## src/rtl/m2vdd_hx8347a_rx.sv

```systemverilog
// HX8347-A 8080 write-bus responder: decodes window/cursor writes and streams GRAM pixels
// to an Avalon-MM master. Optional macro M2VDD_RX_RGB888_EN widens pixel data to 32-bit RGB888.
module m2vdd_hx8347a_rx #(
    parameter int H_PIXELS   = 240,
    parameter int V_PIXELS   = 320,
    parameter int ADDR_WIDTH = 17,
    parameter int FIFO_LOG2  = 4
) (
    input  logic                  clk,
    input  logic                  reset_n,
    input  logic                  lcd_reset_n,
    input  logic                  lcd_cs,
    input  logic                  lcd_rs,
    input  logic [15:0]           lcd_data,
    input  logic                  lcd_write_n,
    output logic [ADDR_WIDTH-1:0] pix_address,
    output logic                  pix_write,
`ifdef M2VDD_RX_RGB888_EN
    output logic [31:0]           pix_writedata,
`else
    output logic [15:0]           pix_writedata,
`endif
    input  logic                  pix_waitrequest,
    input  logic                  ovf_clear,
    output logic                  overflow,
    output logic                  frame_done
);

    localparam int DEPTH = 2 ** FIFO_LOG2;
    localparam logic [8:0] EC_RST = 9'(H_PIXELS - 1);
    localparam logic [8:0] EP_RST = 9'(V_PIXELS - 1);
    localparam logic [FIFO_LOG2:0] CNT_FULL = (FIFO_LOG2 + 1)'(DEPTH);
    localparam logic [FIFO_LOG2:0] CNT_ONE  = (FIFO_LOG2 + 1)'(1);

    typedef enum logic [0:0] {ST_IDLE, ST_WRITE} state_t;

    // Two-deep bus sampling: the older stage holds the values seen while the strobe was low
    logic        cs_s_reg, rs_s_reg, wr_n_s_reg;
    logic [15:0] data_s_reg;
    logic        cs_d_reg, rs_d_reg, wr_n_d_reg;
    logic [15:0] data_d_reg;
    logic        lcd_rst_n_reg;

    always_ff @(posedge clk or negedge reset_n) begin
        if (!reset_n) begin
            cs_s_reg      <= 1'b1;
            rs_s_reg      <= 1'b0;
            wr_n_s_reg    <= 1'b1;
            data_s_reg    <= '0;
            cs_d_reg      <= 1'b1;
            rs_d_reg      <= 1'b0;
            wr_n_d_reg    <= 1'b1;
            data_d_reg    <= '0;
            lcd_rst_n_reg <= 1'b1;
        end else begin
            cs_s_reg      <= lcd_cs;
            rs_s_reg      <= lcd_rs;
            wr_n_s_reg    <= lcd_write_n;
            data_s_reg    <= lcd_data;
            cs_d_reg      <= cs_s_reg;
            rs_d_reg      <= rs_s_reg;
            wr_n_d_reg    <= wr_n_s_reg;
            data_d_reg    <= data_s_reg;
            lcd_rst_n_reg <= lcd_reset_n;
        end
    end

    logic commit, idx_wr, dat_wr, pix_wr;
    assign commit = !wr_n_d_reg && wr_n_s_reg && !cs_d_reg && lcd_rst_n_reg;
    assign idx_wr = commit && !rs_d_reg;
    assign dat_wr = commit && rs_d_reg;

    logic [7:0] index_reg;
    logic [8:0] sc_reg, ec_reg, sp_reg, ep_reg, col_reg, row_reg;
    logic       frame_done_reg;
    logic       col_at_end, row_at_end;

    assign pix_wr     = dat_wr && (index_reg == 8'h22);
    assign col_at_end = (col_reg == ec_reg);
    assign row_at_end = (row_reg == ep_reg);

    always_ff @(posedge clk or negedge reset_n) begin
        if (!reset_n) begin
            index_reg      <= '0;
            sc_reg         <= '0;
            ec_reg         <= EC_RST;
            sp_reg         <= '0;
            ep_reg         <= EP_RST;
            col_reg        <= '0;
            row_reg        <= '0;
            frame_done_reg <= 1'b0;
        end else if (!lcd_rst_n_reg) begin
            index_reg      <= '0;
            sc_reg         <= '0;
            ec_reg         <= EC_RST;
            sp_reg         <= '0;
            ep_reg         <= EP_RST;
            col_reg        <= '0;
            row_reg        <= '0;
            frame_done_reg <= 1'b0;
        end else begin
            frame_done_reg <= pix_wr && col_at_end && row_at_end;
            if (idx_wr) begin
                index_reg <= data_d_reg[7:0];
                if (data_d_reg[7:0] == 8'h22) begin
                    col_reg <= sc_reg;
                    row_reg <= sp_reg;
                end
            end else if (dat_wr) begin
                case (index_reg)
                    8'h02: sc_reg[8]   <= data_d_reg[0];
                    8'h03: sc_reg[7:0] <= data_d_reg[7:0];
                    8'h04: ec_reg[8]   <= data_d_reg[0];
                    8'h05: ec_reg[7:0] <= data_d_reg[7:0];
                    8'h06: sp_reg[8]   <= data_d_reg[0];
                    8'h07: sp_reg[7:0] <= data_d_reg[7:0];
                    8'h08: ep_reg[8]   <= data_d_reg[0];
                    8'h09: ep_reg[7:0] <= data_d_reg[7:0];
                    8'h22: begin
                        // Cursor advances even when the pixel itself is dropped
                        if (!col_at_end) begin
                            col_reg <= col_reg + 9'd1;
                        end else begin
                            col_reg <= sc_reg;
                            row_reg <= row_at_end ? sp_reg : row_reg + 9'd1;
                        end
                    end
                    default: ;
                endcase
            end
        end
    end

    logic [ADDR_WIDTH-1:0] push_addr;
    assign push_addr = ADDR_WIDTH'(row_reg) * ADDR_WIDTH'(H_PIXELS) + ADDR_WIDTH'(col_reg);

    // FIFO entry stays resident until the Avalon slave accepts it
    logic [ADDR_WIDTH+15:0] fifo_mem [DEPTH];
    logic [FIFO_LOG2:0]     wr_ptr_reg, rd_ptr_reg, fifo_count;
    logic                   fifo_full, fifo_release, push_ok, drop;
    logic                   load_en, load_sel_next, write_end;
    logic [FIFO_LOG2-1:0]   rd_idx;

    assign fifo_count = wr_ptr_reg - rd_ptr_reg;
    assign fifo_full  = (fifo_count == CNT_FULL);
    assign push_ok    = pix_wr && (!fifo_full || fifo_release);
    assign drop       = pix_wr && fifo_full && !fifo_release;
    assign rd_idx     = rd_ptr_reg[FIFO_LOG2-1:0] + FIFO_LOG2'(load_sel_next);

    always_ff @(posedge clk) begin
        if (push_ok) begin
            fifo_mem[wr_ptr_reg[FIFO_LOG2-1:0]] <= {push_addr, data_d_reg};
        end
    end

    always_ff @(posedge clk or negedge reset_n) begin
        if (!reset_n) begin
            wr_ptr_reg <= '0;
            rd_ptr_reg <= '0;
        end else if (!lcd_rst_n_reg) begin
            wr_ptr_reg <= '0;
            rd_ptr_reg <= '0;
        end else begin
            if (push_ok) wr_ptr_reg <= wr_ptr_reg + CNT_ONE;
            if (fifo_release) rd_ptr_reg <= rd_ptr_reg + CNT_ONE;
        end
    end

    state_t state_reg, state_next;

    always_ff @(posedge clk or negedge reset_n) begin
        if (!reset_n) begin
            state_reg <= ST_IDLE;
        end else if (!lcd_rst_n_reg) begin
            state_reg <= ST_IDLE;
        end else begin
            state_reg <= state_next;
        end
    end

    always_comb begin
        state_next = state_reg;
        case (state_reg)
            ST_IDLE:  if (fifo_count != '0) state_next = ST_WRITE;
            ST_WRITE: if (!pix_waitrequest && fifo_count <= CNT_ONE) state_next = ST_IDLE;
            default:  state_next = ST_IDLE;
        endcase
    end

    always_comb begin
        fifo_release  = 1'b0;
        load_en       = 1'b0;
        load_sel_next = 1'b0;
        write_end     = 1'b0;
        case (state_reg)
            ST_IDLE: load_en = (fifo_count != '0);
            ST_WRITE: begin
                if (!pix_waitrequest) begin
                    fifo_release = 1'b1;
                    if (fifo_count > CNT_ONE) begin
                        load_en       = 1'b1;
                        load_sel_next = 1'b1;
                    end else begin
                        write_end = 1'b1;
                    end
                end
            end
            default: ;
        endcase
    end

    logic [ADDR_WIDTH-1:0] pix_address_reg;
    logic [15:0]           pix_data_reg;
    logic                  pix_write_reg, overflow_reg;

    always_ff @(posedge clk or negedge reset_n) begin
        if (!reset_n) begin
            pix_address_reg <= '0;
            pix_data_reg    <= '0;
            pix_write_reg   <= 1'b0;
        end else if (!lcd_rst_n_reg) begin
            pix_address_reg <= '0;
            pix_data_reg    <= '0;
            pix_write_reg   <= 1'b0;
        end else if (load_en) begin
            {pix_address_reg, pix_data_reg} <= fifo_mem[rd_idx];
            pix_write_reg <= 1'b1;
        end else if (write_end) begin
            pix_write_reg <= 1'b0;
        end
    end

    // A fresh drop beats a simultaneous clear; panel soft reset leaves the flag alone
    always_ff @(posedge clk or negedge reset_n) begin
        if (!reset_n) begin
            overflow_reg <= 1'b0;
        end else if (drop) begin
            overflow_reg <= 1'b1;
        end else if (ovf_clear) begin
            overflow_reg <= 1'b0;
        end
    end

    assign pix_address = pix_address_reg;
    assign pix_write   = pix_write_reg;
    assign overflow    = overflow_reg;
    assign frame_done  = frame_done_reg;

`ifdef M2VDD_RX_RGB888_EN
    assign pix_writedata = {8'h00,
                            pix_data_reg[15:11], pix_data_reg[15:13],
                            pix_data_reg[10:5],  pix_data_reg[10:9],
                            pix_data_reg[4:0],   pix_data_reg[4:2]};
`else
    assign pix_writedata = pix_data_reg;
`endif

endmodule

```

## config.mk

```make
export PLATFORM = asap7
export DESIGN_NAME = m2vdd_hx8347a_rx
export DESIGN_NICKNAME = d
export VERILOG_FILES = /design/src/rtl/m2vdd_hx8347a_rx.sv
export SDC_FILE = /design/constraint.sdc
export NUM_CORES = 1
export LEC_CHECK = 0
export BUFFER_PORTS_ARGS = -buffer_cell BUFx2_ASAP7_75t_R
export CORE_UTILIZATION = 60
export CORNER = BC
export DETAILED_ROUTE_END_ITERATION = 10
export MAX_ROUTING_LAYER = M5
export PLACE_DENSITY = 0.9
export SYNTH_ARGS = -nofsm -noshare
export SYNTH_HDL_FRONTEND = slang
export SYNTH_SLANG_ARGS = --single-unit
```

## constraint.sdc

```tcl
# times in ps, capacitances in fF
create_clock -name clk -period 538 [get_ports clk]
set_input_delay 0 -clock clk [delete_from_list [all_inputs] [get_ports clk]]
set_output_delay 0 -clock clk [all_outputs]
set_load 5 [all_outputs]
```

## asap7_excerpts/config.mk

```make
# Excerpt of asap7/config.mk
# A value set with ?= is a default, which the design's own settings replace.
export DONT_USE_CELLS          = *x1p*_ASAP7* *xp*_ASAP7*
export DONT_USE_CELLS          += SDF* ICG*
export PLACE_DENSITY ?= 0.60
export MIN_ROUTING_LAYER       ?= M2
export MIN_CLK_ROUTING_LAYER   ?= M4
export MAX_ROUTING_LAYER       ?= M7
```

## asap7_excerpts/tech.lef

```lef
# Excerpt of asap7/lef/asap7_tech_1x_201209.lef
LAYER M1
  TYPE ROUTING ;
  DIRECTION VERTICAL ;
  PITCH 0.036 ;
  WIDTH 0.018 ;
END M1
LAYER M2
  TYPE ROUTING ;
  DIRECTION HORIZONTAL ;
  WIDTH 0.018 ;
  PITCH 0.045 0.036 ;
END M2
LAYER M3
  TYPE ROUTING ;
  DIRECTION VERTICAL ;
  PITCH 0.036 ;
  WIDTH 0.018 ;
END M3
LAYER M4
  TYPE ROUTING ;
  DIRECTION HORIZONTAL ;
  PITCH 0.048 ;
  WIDTH 0.024 ;
END M4
LAYER M5
  TYPE ROUTING ;
  DIRECTION VERTICAL ;
  PITCH 0.048 ;
  WIDTH 0.024 ;
END M5
LAYER M6
  TYPE ROUTING ;
  DIRECTION HORIZONTAL ;
  PITCH 0.064 ;
  WIDTH 0.032 ;
END M6
LAYER M7
  TYPE ROUTING ;
  DIRECTION VERTICAL ;
  PITCH 0.064 ;
  WIDTH 0.032 ;
  TYPE ROUTING ;
  DIRECTION VERTICAL ;
END M7
# Excerpt of asap7/lef/asap7sc7p5t_28_R_1x_220121a.lef
SITE asap7sc7p5t
  CLASS CORE ;
  SIZE 0.054 BY 0.270 ;
END asap7sc7p5t
```

## asap7_excerpts/setRC.tcl

```tcl
# Excerpt of asap7/setRC.tcl
# kohm/um and fF/um, for estimates until the routed wires are extracted.
set_layer_rc -layer M2 -resistance 4.62311E-02 -capacitance 1.84542E-01
set_layer_rc -layer M3 -resistance 3.63251E-02 -capacitance 1.53955E-01
set_layer_rc -layer M4 -resistance 2.03083E-02 -capacitance 1.89434E-01
set_layer_rc -layer M5 -resistance 1.93005E-02 -capacitance 1.71593E-01
set_layer_rc -layer M6 -resistance 1.18619E-02 -capacitance 1.76146E-01
set_layer_rc -layer M7 -resistance 1.25311E-02 -capacitance 1.47030E-01
set_wire_rc -signal -resistance 3.23151E-02 -capacitance 1.73323E-01
set_wire_rc -clock -resistance 5.13971E-02 -capacitance 1.44549E-01
```

## asap7_excerpts/cells.lib

```liberty
/* An excerpt, not the whole library; the values are those that the flow read. It holds, for a
   selection of cell families, the type with the most total area after synthesis of the first run.
   It also covers part of the worst setup path after synthesis of the first run. Delay tables are
   given for some arcs of that path, cut to the rows and columns near its slews and loads. The other
   tables are samples, cut to their first index points. Units and nominal conditions, the same in
   each file, are given once. Everything else is left out. */
/* asap7/lib/NLDM/asap7sc7p5t_INVBUF_RVT_FF_nldm_220122.lib.gz */
library (asap7sc7p5t_INVBUF_RVT_FF_nldm_211120) {
  delay_model : table_lookup;
  capacitive_load_unit (1,ff);
  leakage_power_unit : "1pW";
  time_unit : "1ps";
  voltage_unit : "1V";
  nom_temperature : 0;
  nom_voltage : 0.77;
  operating_conditions (PVT_0P77V_0C) {
    process : 1;
    temperature : 0;
    voltage : 0.77;
  }
  lu_table_template (delay_template_7x7_x1) {
    variable_1 : input_net_transition;
    variable_2 : total_output_net_capacitance;
  }
  cell (INVx1_ASAP7_75t_R) {
    area : 0.04374;
    pin (Y) {
      direction : output;
      function : "!A";
      max_capacitance : 46.08;
      timing () {
        related_pin : "A";
        timing_sense : negative_unate;
        timing_type : combinational;
        cell_rise (delay_template_7x7_x1) {
          index_1 ("20, 40");
          index_2 ("1.44, 2.88, 5.76, 11.52");
          values ( \
            "11.5546, 16.0743, 23.6779, 38.7117", \
            "15.3862, 21.4407, 30.6086, 45.8807" \
          );
        }
      }
    }
    pin (A) {
      direction : input;
      capacitance : 0.683716;
    }
  }
}
/* asap7/lib/NLDM/asap7sc7p5t_OA_RVT_FF_nldm_211120.lib.gz */
library (asap7sc7p5t_OA_RVT_FF_nldm_211120) {
  lu_table_template (delay_template_7x7_x1) {
    variable_1 : input_net_transition;
    variable_2 : total_output_net_capacitance;
  }
  cell (OA21x2_ASAP7_75t_R) {
    area : 0.10206;
    leakage_power () {
      value : 118.393;
    }
    pin (Y) {
      direction : output;
      function : "(A1 * B) + (A2 * B)";
      max_capacitance : 92.16;
      timing () {
        related_pin : "A1";
        timing_sense : positive_unate;
        timing_type : combinational;
        cell_rise (delay_template_7x7_x1) {
          index_1 ("20, 40, 80");
          index_2 ("1.44, 2.88, 5.76");
          values ( \
            "20.0816, 22.6091, 26.9702", \
            "24.225, 26.8158, 31.2289", \
            "29.7245, 32.3504, 36.7253" \
          );
        }
      }
    }
    pin (A1) {
      direction : input;
      capacitance : 0.618357;
    }
    pin (A2) {
      direction : input;
      capacitance : 0.64849;
    }
    pin (B) {
      direction : input;
      capacitance : 0.636321;
    }
  }
}
/* asap7/lib/NLDM/asap7sc7p5t_SIMPLE_RVT_FF_nldm_211120.lib.gz */
library (asap7sc7p5t_SIMPLE_RVT_FF_nldm_250407) {
  lu_table_template (delay_template_7x7) {
    variable_1 : input_net_transition;
    variable_2 : total_output_net_capacitance;
  }
  power_lut_template (power_template_7x7) {
    variable_1 : input_transition_time;
    variable_2 : total_output_net_capacitance;
  }
  cell (NAND2x1_ASAP7_75t_R) {
    area : 0.08748;
    cell_leakage_power : 73.0228;
    leakage_power () {
      value : 73.0228;
    }
    pin (Y) {
      direction : output;
      function : "(!A) + (!B)";
      max_capacitance : 46.08;
      internal_power () {
        related_pin : "B";
        rise_power (power_template_7x7) {
          index_1 ("5, 10, 20");
          index_2 ("0.72, 1.44, 2.88");
          values ( \
            "0.258992, 0.283162, 0.305277", \
            "0.236216, 0.257186, 0.281577", \
            "0.228164, 0.240709, 0.257539" \
          );
        }
      }
    }
    pin (A) {
      direction : input;
      capacitance : 1.07898;
    }
    pin (B) {
      direction : input;
      capacitance : 1.08055;
    }
  }
  cell (NOR3x1_ASAP7_75t_R) {
    area : 0.16038;
    pin (Y) {
      direction : output;
      function : "(!A * !B * !C)";
      max_capacitance : 46.08;
      timing () {
        related_pin : "A";
        timing_sense : negative_unate;
        timing_type : combinational;
        cell_rise (delay_template_7x7) {
          index_1 ("5, 10");
          index_2 ("2.88, 5.76");
          values ( \
            "12.4378, 19.9998", \
            "13.8058, 21.4021" \
          );
        }
      }
    }
    pin (A) {
      direction : input;
      capacitance : 1.43523;
    }
    pin (B) {
      direction : input;
      capacitance : 1.39649;
    }
    pin (C) {
      direction : input;
      capacitance : 1.3572;
    }
  }
  cell (XOR2x2_ASAP7_75t_R) {
    area : 0.16038;
    pin (Y) {
      direction : output;
      function : "(A * !B) + (!A * B)";
      max_capacitance : 92.16;
      timing () {
        related_pin : "A";
        timing_sense : non_unate;
        timing_type : combinational;
        cell_rise (delay_template_7x7) {
          index_1 ("10, 20");
          index_2 ("1.44, 2.88, 5.76");
          values ( \
            "24.9618, 27.5928, 32.0635", \
            "27.5547, 30.1879, 34.6614" \
          );
        }
      }
    }
    pin (A) {
      direction : input;
      capacitance : 0.995826;
    }
    pin (B) {
      direction : input;
      capacitance : 1.08174;
    }
  }
}
/* asap7/lib/NLDM/asap7sc7p5t_SEQ_RVT_FF_nldm_220123.lib */
library (asap7sc7p5t_SEQ_RVT_FF_nldm_220123) {
  power_lut_template (passive_power_template_7x1) {
    variable_1 : input_transition_time;
  }
  cell (DFFHQNx1_ASAP7_75t_R) {
    area : 0.2916;
    leakage_power () {
      value : 150.698;
    }
    pin (QN) {
      direction : output;
      function : "IQN";
      max_capacitance : 46.08;
    }
    pin (CLK) {
      direction : input;
      capacitance : 0.52201;
      internal_power () {
        when : "(!D * !QN)";
        fall_power (passive_power_template_7x1) {
          index_1 ("5, 10");
          values ( \
            "0.729938, 0.724046" \
          );
        }
      }
    }
    pin (D) {
      direction : input;
      capacitance : 0.62135;
    }
    ff (IQN,IQNN) {
      clocked_on : "CLK";
      next_state : "!D";
    }
  }
}
```

**Word-level counts from Yosys, hierarchy flattened**

Memories as Yosys holds them, arrays and structs flattened.
Cells that the tools add are included.

- Flip-flop bits (word level): 148
- Bits in writable memories: 528
- Logic and storage cells: 167
- Memories kept: 1

- Add/sub/neg operators: 7
- Multipliers: 1
- Magnitude comparators: 2
- Equal/unequal tests: 32
- Multiplexer cells: 64
- Bitwise operators: 1
- Reductions and logical operators: 31

Memories:

| memory | depth | bits a word | read ports | clocked after Yosys merged registers in | wr ports | RTL line | source |
|---|---|---|---|---|---|---|---|
| fifo_mem | 16 | 33 | 1 | 0 | 1 | 138 | `logic [ADDR_WIDTH+15:0] fifo_mem [DEPTH];` |

Operators by type and width:

| operator | number |
|---|---|
| 2-to-1 mux 9 bit | 25 |
| 2-to-1 mux 8 bit | 6 |
| 2-to-1 mux 17 bit | 2 |
| equality test 8 x 3 -> 1 bit (second input constant) | 4 |
| 2-to-1 mux 16 bit | 2 |
| AND reduction 3 bit | 9 |
| inequality test 2 x 1 -> 1 bit (second input constant) | 13 |
| 2-to-1 mux 1 bit | 23 |
| 2-to-1 mux 5 bit | 4 |
| adder 9 x 1 -> 9 bit (second input constant) | 2 |
| equality test 9 bit | 2 |
| adder 17 x 9 -> 17 bit | 1 |
| equality test 8 x 2 -> 1 bit (second input constant) | 2 |
| equality test 8 x 4 -> 1 bit (second input constant) | 2 |
| equality test 8 x 6 -> 1 bit (second input constant) | 2 |
| multiplier 9 x 4 -> 13 bit (second input constant) | 1 |
| logical AND 1 bit | 12 |
| inequality test 3 x 1 -> 1 bit (second input constant) | 4 |
| adder 5 x 1 -> 5 bit (second input constant) | 2 |
| logical NOT 1 bit | 6 |
| equality test 5 bit (second input constant) | 1 |
| > comparator 5 x 1 -> 1 bit (second input constant) | 1 |
| <= comparator 5 x 1 -> 1 bit (second input constant) | 1 |
| nonzero test 5 bit | 1 |
| other kinds (9) | 10 |

**Logic depth before layout (Yosys ltp)**

Gate-level depths: netlist of the first run.

- Depth after elaboration: 9
- Mapped depth: 17
- Depth with buffers taken out: 14

**Least setup slack after synthesis of the first run**

No wires, ideal clock.

- Path kind: reg2reg
- Start point: register row_reg[1]
- End point: memory fifo_mem[10][31] (netlist bit)
- Arrival time: 460.0 ps
- Path slack: 62.9 ps
- Cell stages (with the launch flop): 17
- Buffers on the path: 3
- Period minus slack after synthesis: 475.1 ps
- Cell sequence: DFFASRHQNx1 > BUFx2 > INVx1 > FAx1 > INVx1 > FAx1 > BUFx2 > NAND3x1 > AND5x1 > AOI211x1 > AND4x1 > AO211x2 > NOR3x1 > AND4x1 > XOR2x2 > BUFx2 > OA21x2

- Cells in the longest elaborated chain, start to end: 2

Ends and longest elaborated chain:

| what | RTL line | source |
|---|---|---|
| from (decl) | 74 | `logic [8:0] sc_reg, ec_reg, sp_reg, ep_reg, col_reg, row_reg;` |
| from (signal assigned) | 107 | `row_reg <= sp_reg;` |
| from (signal assigned) | 125 | `row_reg <= row_at_end ? sp_reg : row_reg + 9'd1;` |
| multiplier 9 x 4 -> 13 bit | 135 | `assign push_addr = ADDR_WIDTH'(row_reg) * ADDR_WIDTH'(H_PIXELS) + ADDR_WIDTH'(col_reg);` |
| adder 17 x 9 -> 17 bit | 135 |  |
| to (decl) | 138 |  |

No other way between the ends.

**Worst setup path in the final report of the first run**

- Start point: register rd_ptr_reg[0]
- End point: register pix_address_reg[4], in the netlist pix_address[4]

- Cells in the longest elaborated chain, start to end: 9
- Elaborated cells between the ends (all ways): 12
- Classes of those cells: add/sub (2); order compare (1); eq/ne (1); mux (6); reduce/logical (1); memory (1)

Ends and longest elaborated chain:

| what | RTL line | source |
|---|---|---|
| from (decl) | 139 | `logic [FIFO_LOG2:0] wr_ptr_reg, rd_ptr_reg, fifo_count;` |
| from (signal assigned) | 165 | `if (fifo_release) rd_ptr_reg <= rd_ptr_reg + CNT_ONE;` |
| subtractor 5 bit | 144 | `assign fifo_count = wr_ptr_reg - rd_ptr_reg;` |
| > comparator 5 x 1 -> 1 bit | 200 | `if (fifo_count > CNT_ONE) begin` |
| 2-to-1 mux 1 bit | 200 |  |
| 2-to-1 mux 1 bit | 198 | `if (!pix_waitrequest) begin` |
| 2-to-1 mux 1 bit | 195 | `case (state_reg)` |
| adder 4 x 1 -> 4 bit | 148 | `assign rd_idx = rd_ptr_reg[FIFO_LOG2-1:0] + FIFO_LOG2'(load_sel_next);` |
| memory read (16 x 33 bit) | n/a |  |
| 2-to-1 mux 17 bit | 225 | `end else if (load_en) begin` |
| 2-to-1 mux 17 bit | 221 | `end else if (!lcd_rst_n_reg) begin` |
| to (signal assigned) | 226 | `{pix_address_reg, pix_data_reg} <= fifo_mem[rd_idx];` |
| to (decl) | 212 | `logic [ADDR_WIDTH-1:0] pix_address_reg;` |

Several ways; a longest one is shown, not always the timed one. The select of a mux whose other input is x is not followed.
A chain may end at the register's enable or synchronous reset.

**Cells and area after synthesis of the first run, for the excerpt's cell types**

Instances and area:

| cell type | number | total area (um^2) |
|---|---|---|
| DFFHQNx1 | 528 | 153.965 |
| NAND2x1 | 635 | 55.550 |
| OA21x2 | 417 | 42.559 |
| INVx1 | 128 | 5.599 |
| XOR2x2 | 13 | 2.085 |
| NOR3x1 | 5 | 0.802 |
| other types (40) | 1738 | 222.899 |
| total | 3464 | 483.458 |

**Cell delays on the worst setup path before layout of the first run**

No wires, ideal clock.

- Path kind: reg2reg
- Clock arrival at the launching flip-flop: 0.0 ps

Arc by arc:

| cell type | timing arc | transitions | slew at the input (ps) | load (fF) | arc delay (ps) |
|---|---|---|---|---|---|
| DFFASRHQNx1 | CLK -> QN | rise -> fall | 0.0 | 3.59 | 47.6 |
| BUFx2 | A -> Y | fall -> fall | 30.2 | 8.45 | 30.0 |
| INVx1 | A -> Y | fall -> rise | 24.2 | 5.35 | 24.0 |
| FAx1 | A -> SN | rise -> rise | 35.7 | 0.68 | 30.1 |
| INVx1 | A -> Y | rise -> fall | 28.2 | 2.24 | 14.0 |
| FAx1 | B -> CON | fall -> rise | 17.3 | 5.01 | 41.0 |
| FAx1 | CON -> SN | rise -> fall | 74.9 | 0.58 | 15.8 |
| BUFx2 | A -> Y | fall -> fall | 25.7 | 8.00 | 28.3 |
| NAND3x1 | C -> Y | fall -> rise | 23.0 | 0.52 | 16.1 |
| AND5x1 | D -> Y | rise -> rise | 16.2 | 1.69 | 33.3 |
| AOI211x1 | C -> Y | rise -> fall | 18.1 | 4.48 | 19.1 |
| AND4x1 | D -> Y | fall -> fall | 49.7 | 0.90 | 23.0 |
| AO211x2 | B -> Y | fall -> fall | 8.3 | 2.06 | 18.7 |
| NOR3x1 | A -> Y | fall -> rise | 9.3 | 4.32 | 17.4 |
| AND4x1 | B -> Y | rise -> rise | 32.2 | 1.54 | 28.4 |
| XOR2x2 | A -> Y | rise -> rise | 15.8 | 4.31 | 31.3 |
| BUFx2 | A -> Y | rise -> rise | 17.3 | 6.10 | 23.2 |
| OA21x2 | A1 -> Y | rise -> rise | 21.1 | 0.62 | 18.9 |

- Arrival time: 460.0 ps
- Data required time: 522.9 ps
- Path slack: 62.9 ps

==> results.toml, run 1 <==
[run_status]
status = "finished with violations"
violations = "hold timing"

[power]
p_total_mw = 4.05
p_int_mw = 2.81
pwr-share-seq_pct = 46.5
peakVddDrop_uv = 6640
leakage_nw = 352
p_sw_share_pct = 30.8
p_switching_mw = 1.25
pwr-share-comb_pct = 18.3
p_per_area_nw_per_um2 = 7870
p_clk_share_pct = 35.2

[synth]
netlist_area_sq_um = 483
yosysSeqAreaShare_pct = 43.5
avgSynthCellArea_sq_um = 0.140
synthArstFlopShare_pct = 21.9
synth-main-ff-cell = "DFFHQNx1"
synthCells = 3464
ys_types = 46
synth-seq-cells = 676
synth_warnings = 1

[grt]
grt_max_degree = 112
overflow = 0
grt_pass1_wl_um = 16400
grt_pass1_vias = 30200
grt_usage_pct = 17.9

[critical_path]
worstReg2RegStart = "rd_ptr_reg[0]"
cp-start-kind = "register"
critPathArrivalTime_ps = 558
path_buf_inv = 3
critical_path_required_ps = 597
crit_path_max_fanout = 57
cp_common_cell = "INVx1"
crit_chain = "INVx1 > NAND2x1 > FAx1 > OR3x1 > INVx1 > AOI221x1 > AND4x2 > BUFx6f > AND2x2 > AOI21x1 > AO221x1 > AO222x2"
crit_slowest_cell = "FAx1"
reg2reg_to = "pix_address[4]"
end_kind = "register"
crit_type = "register to register"
path_delay_family = "simple AND/OR/NAND/NOR gates"
reg2regPathDepth = 12
r2r_slack_ps = 38
crit_path_max_incr_delay_ps = 105

[timing]
tns_ps = 0
drv_slew = 0
max_freq_ghz = 2.00
period_minus_slack_ps = 500
rsz0062_at_grt = "false"
hold_violations = 6
clock_skew_ps = 10.5
fin_crit_sh_pct = 92.9
setup_slack_ps = 38.3
fin_hold_ws_ps = -10.4
worst-slew-pin-transition_ps = 252
slew_headroom_pct = 21.4
setup_viol = 0

[routing]
drt_iter0_markers = 977
via_count = 33700
routed_wl_um = 10800
wire_per_inst_um = 2.75
firstDrtPassIters = 6
postRouteAntennaNets = 0
drc = 0
vias_per_cell = 8.57

[clocking]
cts_tree = "built"
clock_path_buffers = 3
numCtsBuffers = 35
clk_latency_ps = 77
clock_sinks = 676
cts_max_level = 2
clk_pin_slew_ps = 16
cts-root-buf = "BUFx8"

[finish]
nNetsFinal = 3682
design_area_sq_um = 515
largest_reg_flops = 528
finalNonFillerCells = 3929
drive_gt1_share_pct = 29.9
area_growth_pct = 6.51
antenna_cells = 0
post-route-util_pct = 64.7

[place]
place_area_sq_um = 487
gp_congestion = 0.630
io_buffers = 59
hpwl_um = 6490
dp.cells = 3692
post-place-ws_ps = -6.48

[die]
initial_core_util_pct = 60.7
coreArea_sq_um = 796
die_area_sq_um = 923
die_w_um = 30.4
ios = 60
rows = 104
die_h_um = 30.4

[run]
cap_violations = 0

[min_path]
hold_path.class = "input port to async pin"
[routing by layer]
layer / GRT usage [%] / share of wire (%) / vias to the layer above / routed length [um]
M1: - / - / 12200 / -
M2: 32.5 / 33 / 18500 / 3540
M3: 29.2 / 51 / 2743 / 5480
M4: 3.07 / 15 / 194 / 1600
M5: 1.95 / 1.9 / 0 / 204
M6: - / 0 / 0 / 0
M7: - / 0 / - / 0
[worst max path at each step]
stage,cells past startpoint,startpoint,to,slack (ps)
floorplan,16,row_reg[1],fifo_mem[10][31],63
global placement,13,row_reg[2],fifo_mem[0][32],-3
detailed placement,13,row_reg[2],fifo_mem[0][32],-6
CTS,13,row_reg[4],fifo_mem[5][32],24
global route,13,row_reg[5],fifo_mem[14][32],25
finish,12,rd_ptr_reg[0],pix_address[4],38
[cells by family after synthesis]
| group | after synthesis | share of synthesized area (%) |
|---|---|---|
| and+or+nand+nor | 1158 | 21.9 |
| buffers and inverters | 457 | 6.34 |
| xor gates and xnor gates | 46 | 1.53 |
| other | 1 | 0.00905 |
| DFF | 676 | 43.5 |
| adders and majority gates | 23 | 0.881 |
| AOI/OAI and AO/OA | 1103 | 25.9 |
[power groups by stage]
stage / sequential, mW / clock, mW / combinational [mW]
after floorplan: 1.94 / 0 / 0.580
after global placement: 1.95 / 0 / 0.700
after detailed placement: 1.95 / 0 / 0.703
after CTS: 1.89 / 1.42 / 0.732
after global routing: 1.88 / 1.47 / 0.762
final: 1.88 / 1.43 / 0.743
[placed cells by master, fill, tap and decap left out, types with 32 or more instances in the layout]
master / instances
AND3x1: 175
BUFx3: 65
BUFx2: 235
XNOR2x2: 32
AND2x2: 108
AO221x1: 68
OA21x2: 417
TIEHIx1: 148
AND5x1: 85
DFFHQNx1: 528
AOI21x1: 339
NAND2x1: 629
OA211x2: 32
INVx1: 128
AO32x1: 46
OR3x1: 44
AO21x1: 101
AO222x2: 33
DFFASRHQNx1: 148
[worst min-delay path, cell delays in order]
cell    delay, ps
BUFx2          10
BUFx2          11
BUFx2          11
BUFx3          11
BUFx2          14
BUFx6f         35
[cell usage after synthesis (6+ instances only)]
| library cell | count | share of area (%) |
|---|---|---|
| AND2x2 | 108 | 2.0 |
| AND3x1 | 175 | 3.2 |
| AND4x1 | 22 | 0.46 |
| AND5x1 | 85 | 2.1 |
| AO21x1 | 102 | 1.8 |
| AO221x1 | 68 | 2.1 |
| AO222x2 | 33 | 1.2 |
| AO32x1 | 46 | 1.1 |
| AO33x2 | 9 | 0.27 |
| AOI21x1 | 339 | 8.2 |
| BUFx2 | 282 | 4.3 |
| BUFx3 | 36 | 0.65 |
| DFFASRHQNx1 | 148 | 12 |
| DFFHQNx1 | 528 | 32 |
| FAx1 | 17 | 0.72 |
| INVx1 | 128 | 1.2 |
| MAJx2 | 6 | 0.16 |
| NAND2x1 | 635 | 11 |
| NAND2x2 | 11 | 0.33 |
| NOR2x1 | 25 | 0.45 |
| OA211x2 | 32 | 0.77 |
| OA21x2 | 417 | 8.8 |
| OAI21x1 | 19 | 0.46 |
| OAI22x1 | 26 | 0.78 |
| OR2x2 | 29 | 0.52 |
| OR3x1 | 44 | 0.80 |
| OR4x1 | 7 | 0.15 |
| OR5x1 | 7 | 0.17 |
| XNOR2x2 | 32 | 1.1 |
| XOR2x2 | 13 | 0.43 |
[layout make-up]
type	count	area (sq um)
clock buffers	55	13.7
clock inverters	9	1.72
fillers	3550	281
inverters	129	5.66
multi-input cells	2330	243
flip-flops and latches	676	210
well taps	261	7.61
tie cells	148	6.47
repair buffers	321	26.5
[timing repair]
| action | 4_1_cts | 5_1_grt |
|---|---|---|
| hold buffers | 168 | 0 |
| cloned | 0 | 0 |
| hold endpoints to repair | 77 | 0 |
| setup endpoints to repair | 16 | 15 |
| resized for setup | 0 | 0 |
| setup buffers | 3 | 2 |
| pin swaps | 1 | 1 |
(Power assumes the default switching activity.)
==> run 2: changes to the inputs <==
CORE_ASPECT_RATIO = 1.75   (was unset)
==> run 2 against run 1 <==
Effect of this change: the run now ends clean; critical path depth did not move; critical path type unchanged; cell count rose by 0.66%; hold slack improved by 17 ps; register-to-register slack got worse by 25 ps; utilization fell by 0.084 points; global-route usage rose by 0.29 points; combinational power barely moved; maximum frequency fell by 4.8%; critical endpoint is now pix_writedata[14].
==> results.toml, run 2 (synthesis results as in run 1) <==
[grt]
grt_max_degree = 82
grt_usage_pct = 18.2
grt_pass1_vias = 30600
grt_pass1_wl_um = 16800
overflow = 0

[die]
coreArea_sq_um = 797
die_w_um = 23.5
die_h_um = 39.6
initial_core_util_pct = 60.7
ios = 60
die_area_sq_um = 928
rows = 138

[timing]
period_minus_slack_ps = 525
worst-slew-pin-transition_ps = 225
fin_crit_sh_pct = 97.6
rsz0062_at_grt = "false"
clock_skew_ps = 10.2
setup_viol = 0
max_freq_ghz = 1.90
setup_slack_ps = 12.8
tns_ps = 0
hold_violations = 0
fin_hold_ws_ps = 6.17
drv_slew = 0
slew_headroom_pct = 29.8

[routing]
drc = 0
vias_per_cell = 8.55
postRouteAntennaNets = 0
drt_iter0_markers = 1010
wire_per_inst_um = 2.80
via_count = 33800
firstDrtPassIters = 6
routed_wl_um = 11100

[place]
io_buffers = 59
gp_congestion = 0.645
post-place-ws_ps = 20.0
dp.cells = 3717
hpwl_um = 6870

[run_status]
status = "complete, no violations"

[power]
p_sw_share_pct = 31.1
p_per_area_nw_per_um2 = 7590
peakVddDrop_uv = 5900
p_int_mw = 2.69
pwr-share-comb_pct = 19.0
p_switching_mw = 1.21
p_clk_share_pct = 32.8
pwr-share-seq_pct = 48.2
leakage_nw = 352

[critical_path]
cp-start-kind = "register"
crit_path_max_fanout = 60
critPathArrivalTime_ps = 589
crit_type = "register to register"
critical_path_required_ps = 602
end_kind = "register"

[finish]
finalNonFillerCells = 3955
fillers = 3751
multi_input_area_sq_um = 243
largest_reg_flops = 528
area_growth_pct = 6.46
drive_gt1_share_pct = 30.1
ff_latch_area_sq_um = 210
antenna_cells = 0
nNetsFinal = 3698
final_common_cell = "NAND2x1"
final_cell_mix = "NAND2x1, DFFHQNx1, OA21x2"

[clocking]
clock_path_buffers = 3
cts_tree = "built"
clk_latency_ps = 81
cts-root-buf = "BUFx8"
cts_max_level = 1
clk_pin_slew_ps = 17
numCtsBuffers = 29
cts_resized = 0
clock_sinks = 676

[min_path]
hold_path.class = "input port to register"

[run]
cap_violations = 0
==> run 2: cell types whose count changed in the layout (fill, tap and decap cells not counted), sizes merged <==
cell	previous run	this run
BUF	376	385
INV	136	139
CKINVDC	2	1
==> run 2: through the flow <==
step / area, sq um / power (mW) / util, %
final: 515 / 3.91 / 64.6
after global routing: 515 / 3.97 / 64.6
after CTS: 514 / 3.89 / 64.6
after detailed placement: 488 / 2.65 / 61.3
after global placement: 488 / 2.65 / 61.3
after floorplan: 490 / 2.52 / -
==> run 2: power groups by stage <==
stage                     clock network, mW  logic, mW  registers [mW]
after floorplan                           0      0.580            1.94
after global placement                    0      0.697            1.95
after detailed placement                  0      0.701            1.95
after CTS                              1.27      0.734            1.89
after global routing                   1.32      0.763            1.88
final                                  1.28      0.744            1.88
==> run 2: area by class of cell <==
class	count	share of cell area, %
multi-input cells	2330	47.2
inverters	129	1.10
tie cells	148	1.26
clock inverters	11	0.235
repair buffers	343	5.56
clock buffers	42	2.23
well taps	276	1.56
flip-flops and latches	676	40.8
==> run 2: critical path, stage by stage (launching register included) <==
cell         delay (ps)
DFFASRHQNx1          65
INVx1                19
NAND2x1              18
FAx1                100
OR3x1                21
INVx1                 9
AO221x1              23
OR4x2                54
BUFx6f               31
AO21x1               41
OAI22x1              11
AO221x1              23
AO222x2              20
==> run 2: worst paths after layout <==
kind                                      from                end  slack [ps]  depth (start not counted)
worst max-delay path             rd_ptr_reg[0]  pix_writedata[14]          13                         12
worst min-delay path                 ovf_clear           overflow           6                          9
worst max register to register   rd_ptr_reg[0]  pix_writedata[14]          13                         12
worst min register to register  data_s_reg[13]     data_d_reg[13]          31                          1
max in group asynchronous              reset_n   pix_writedata[0]         426                          8
min in group asynchronous              reset_n           overflow           8                          7
==> run 2: per-layer routing <==
layer	GRT usage, %	routed length, um	up-vias
M3	33.5	6280	2544
M6	-	0	0
M7	-	0	-
M4	1.62	1290	180
M5	2.20	235	0
M1	-	-	12300
M2	29.5	3280	18800
==> run 2: timing repair <==
item	4_1_cts	5_1_grt
setup buffers	0	3
hold buffers	182	0
hold endpoints to repair	145	0
endpoints found under the setup margin	0	11
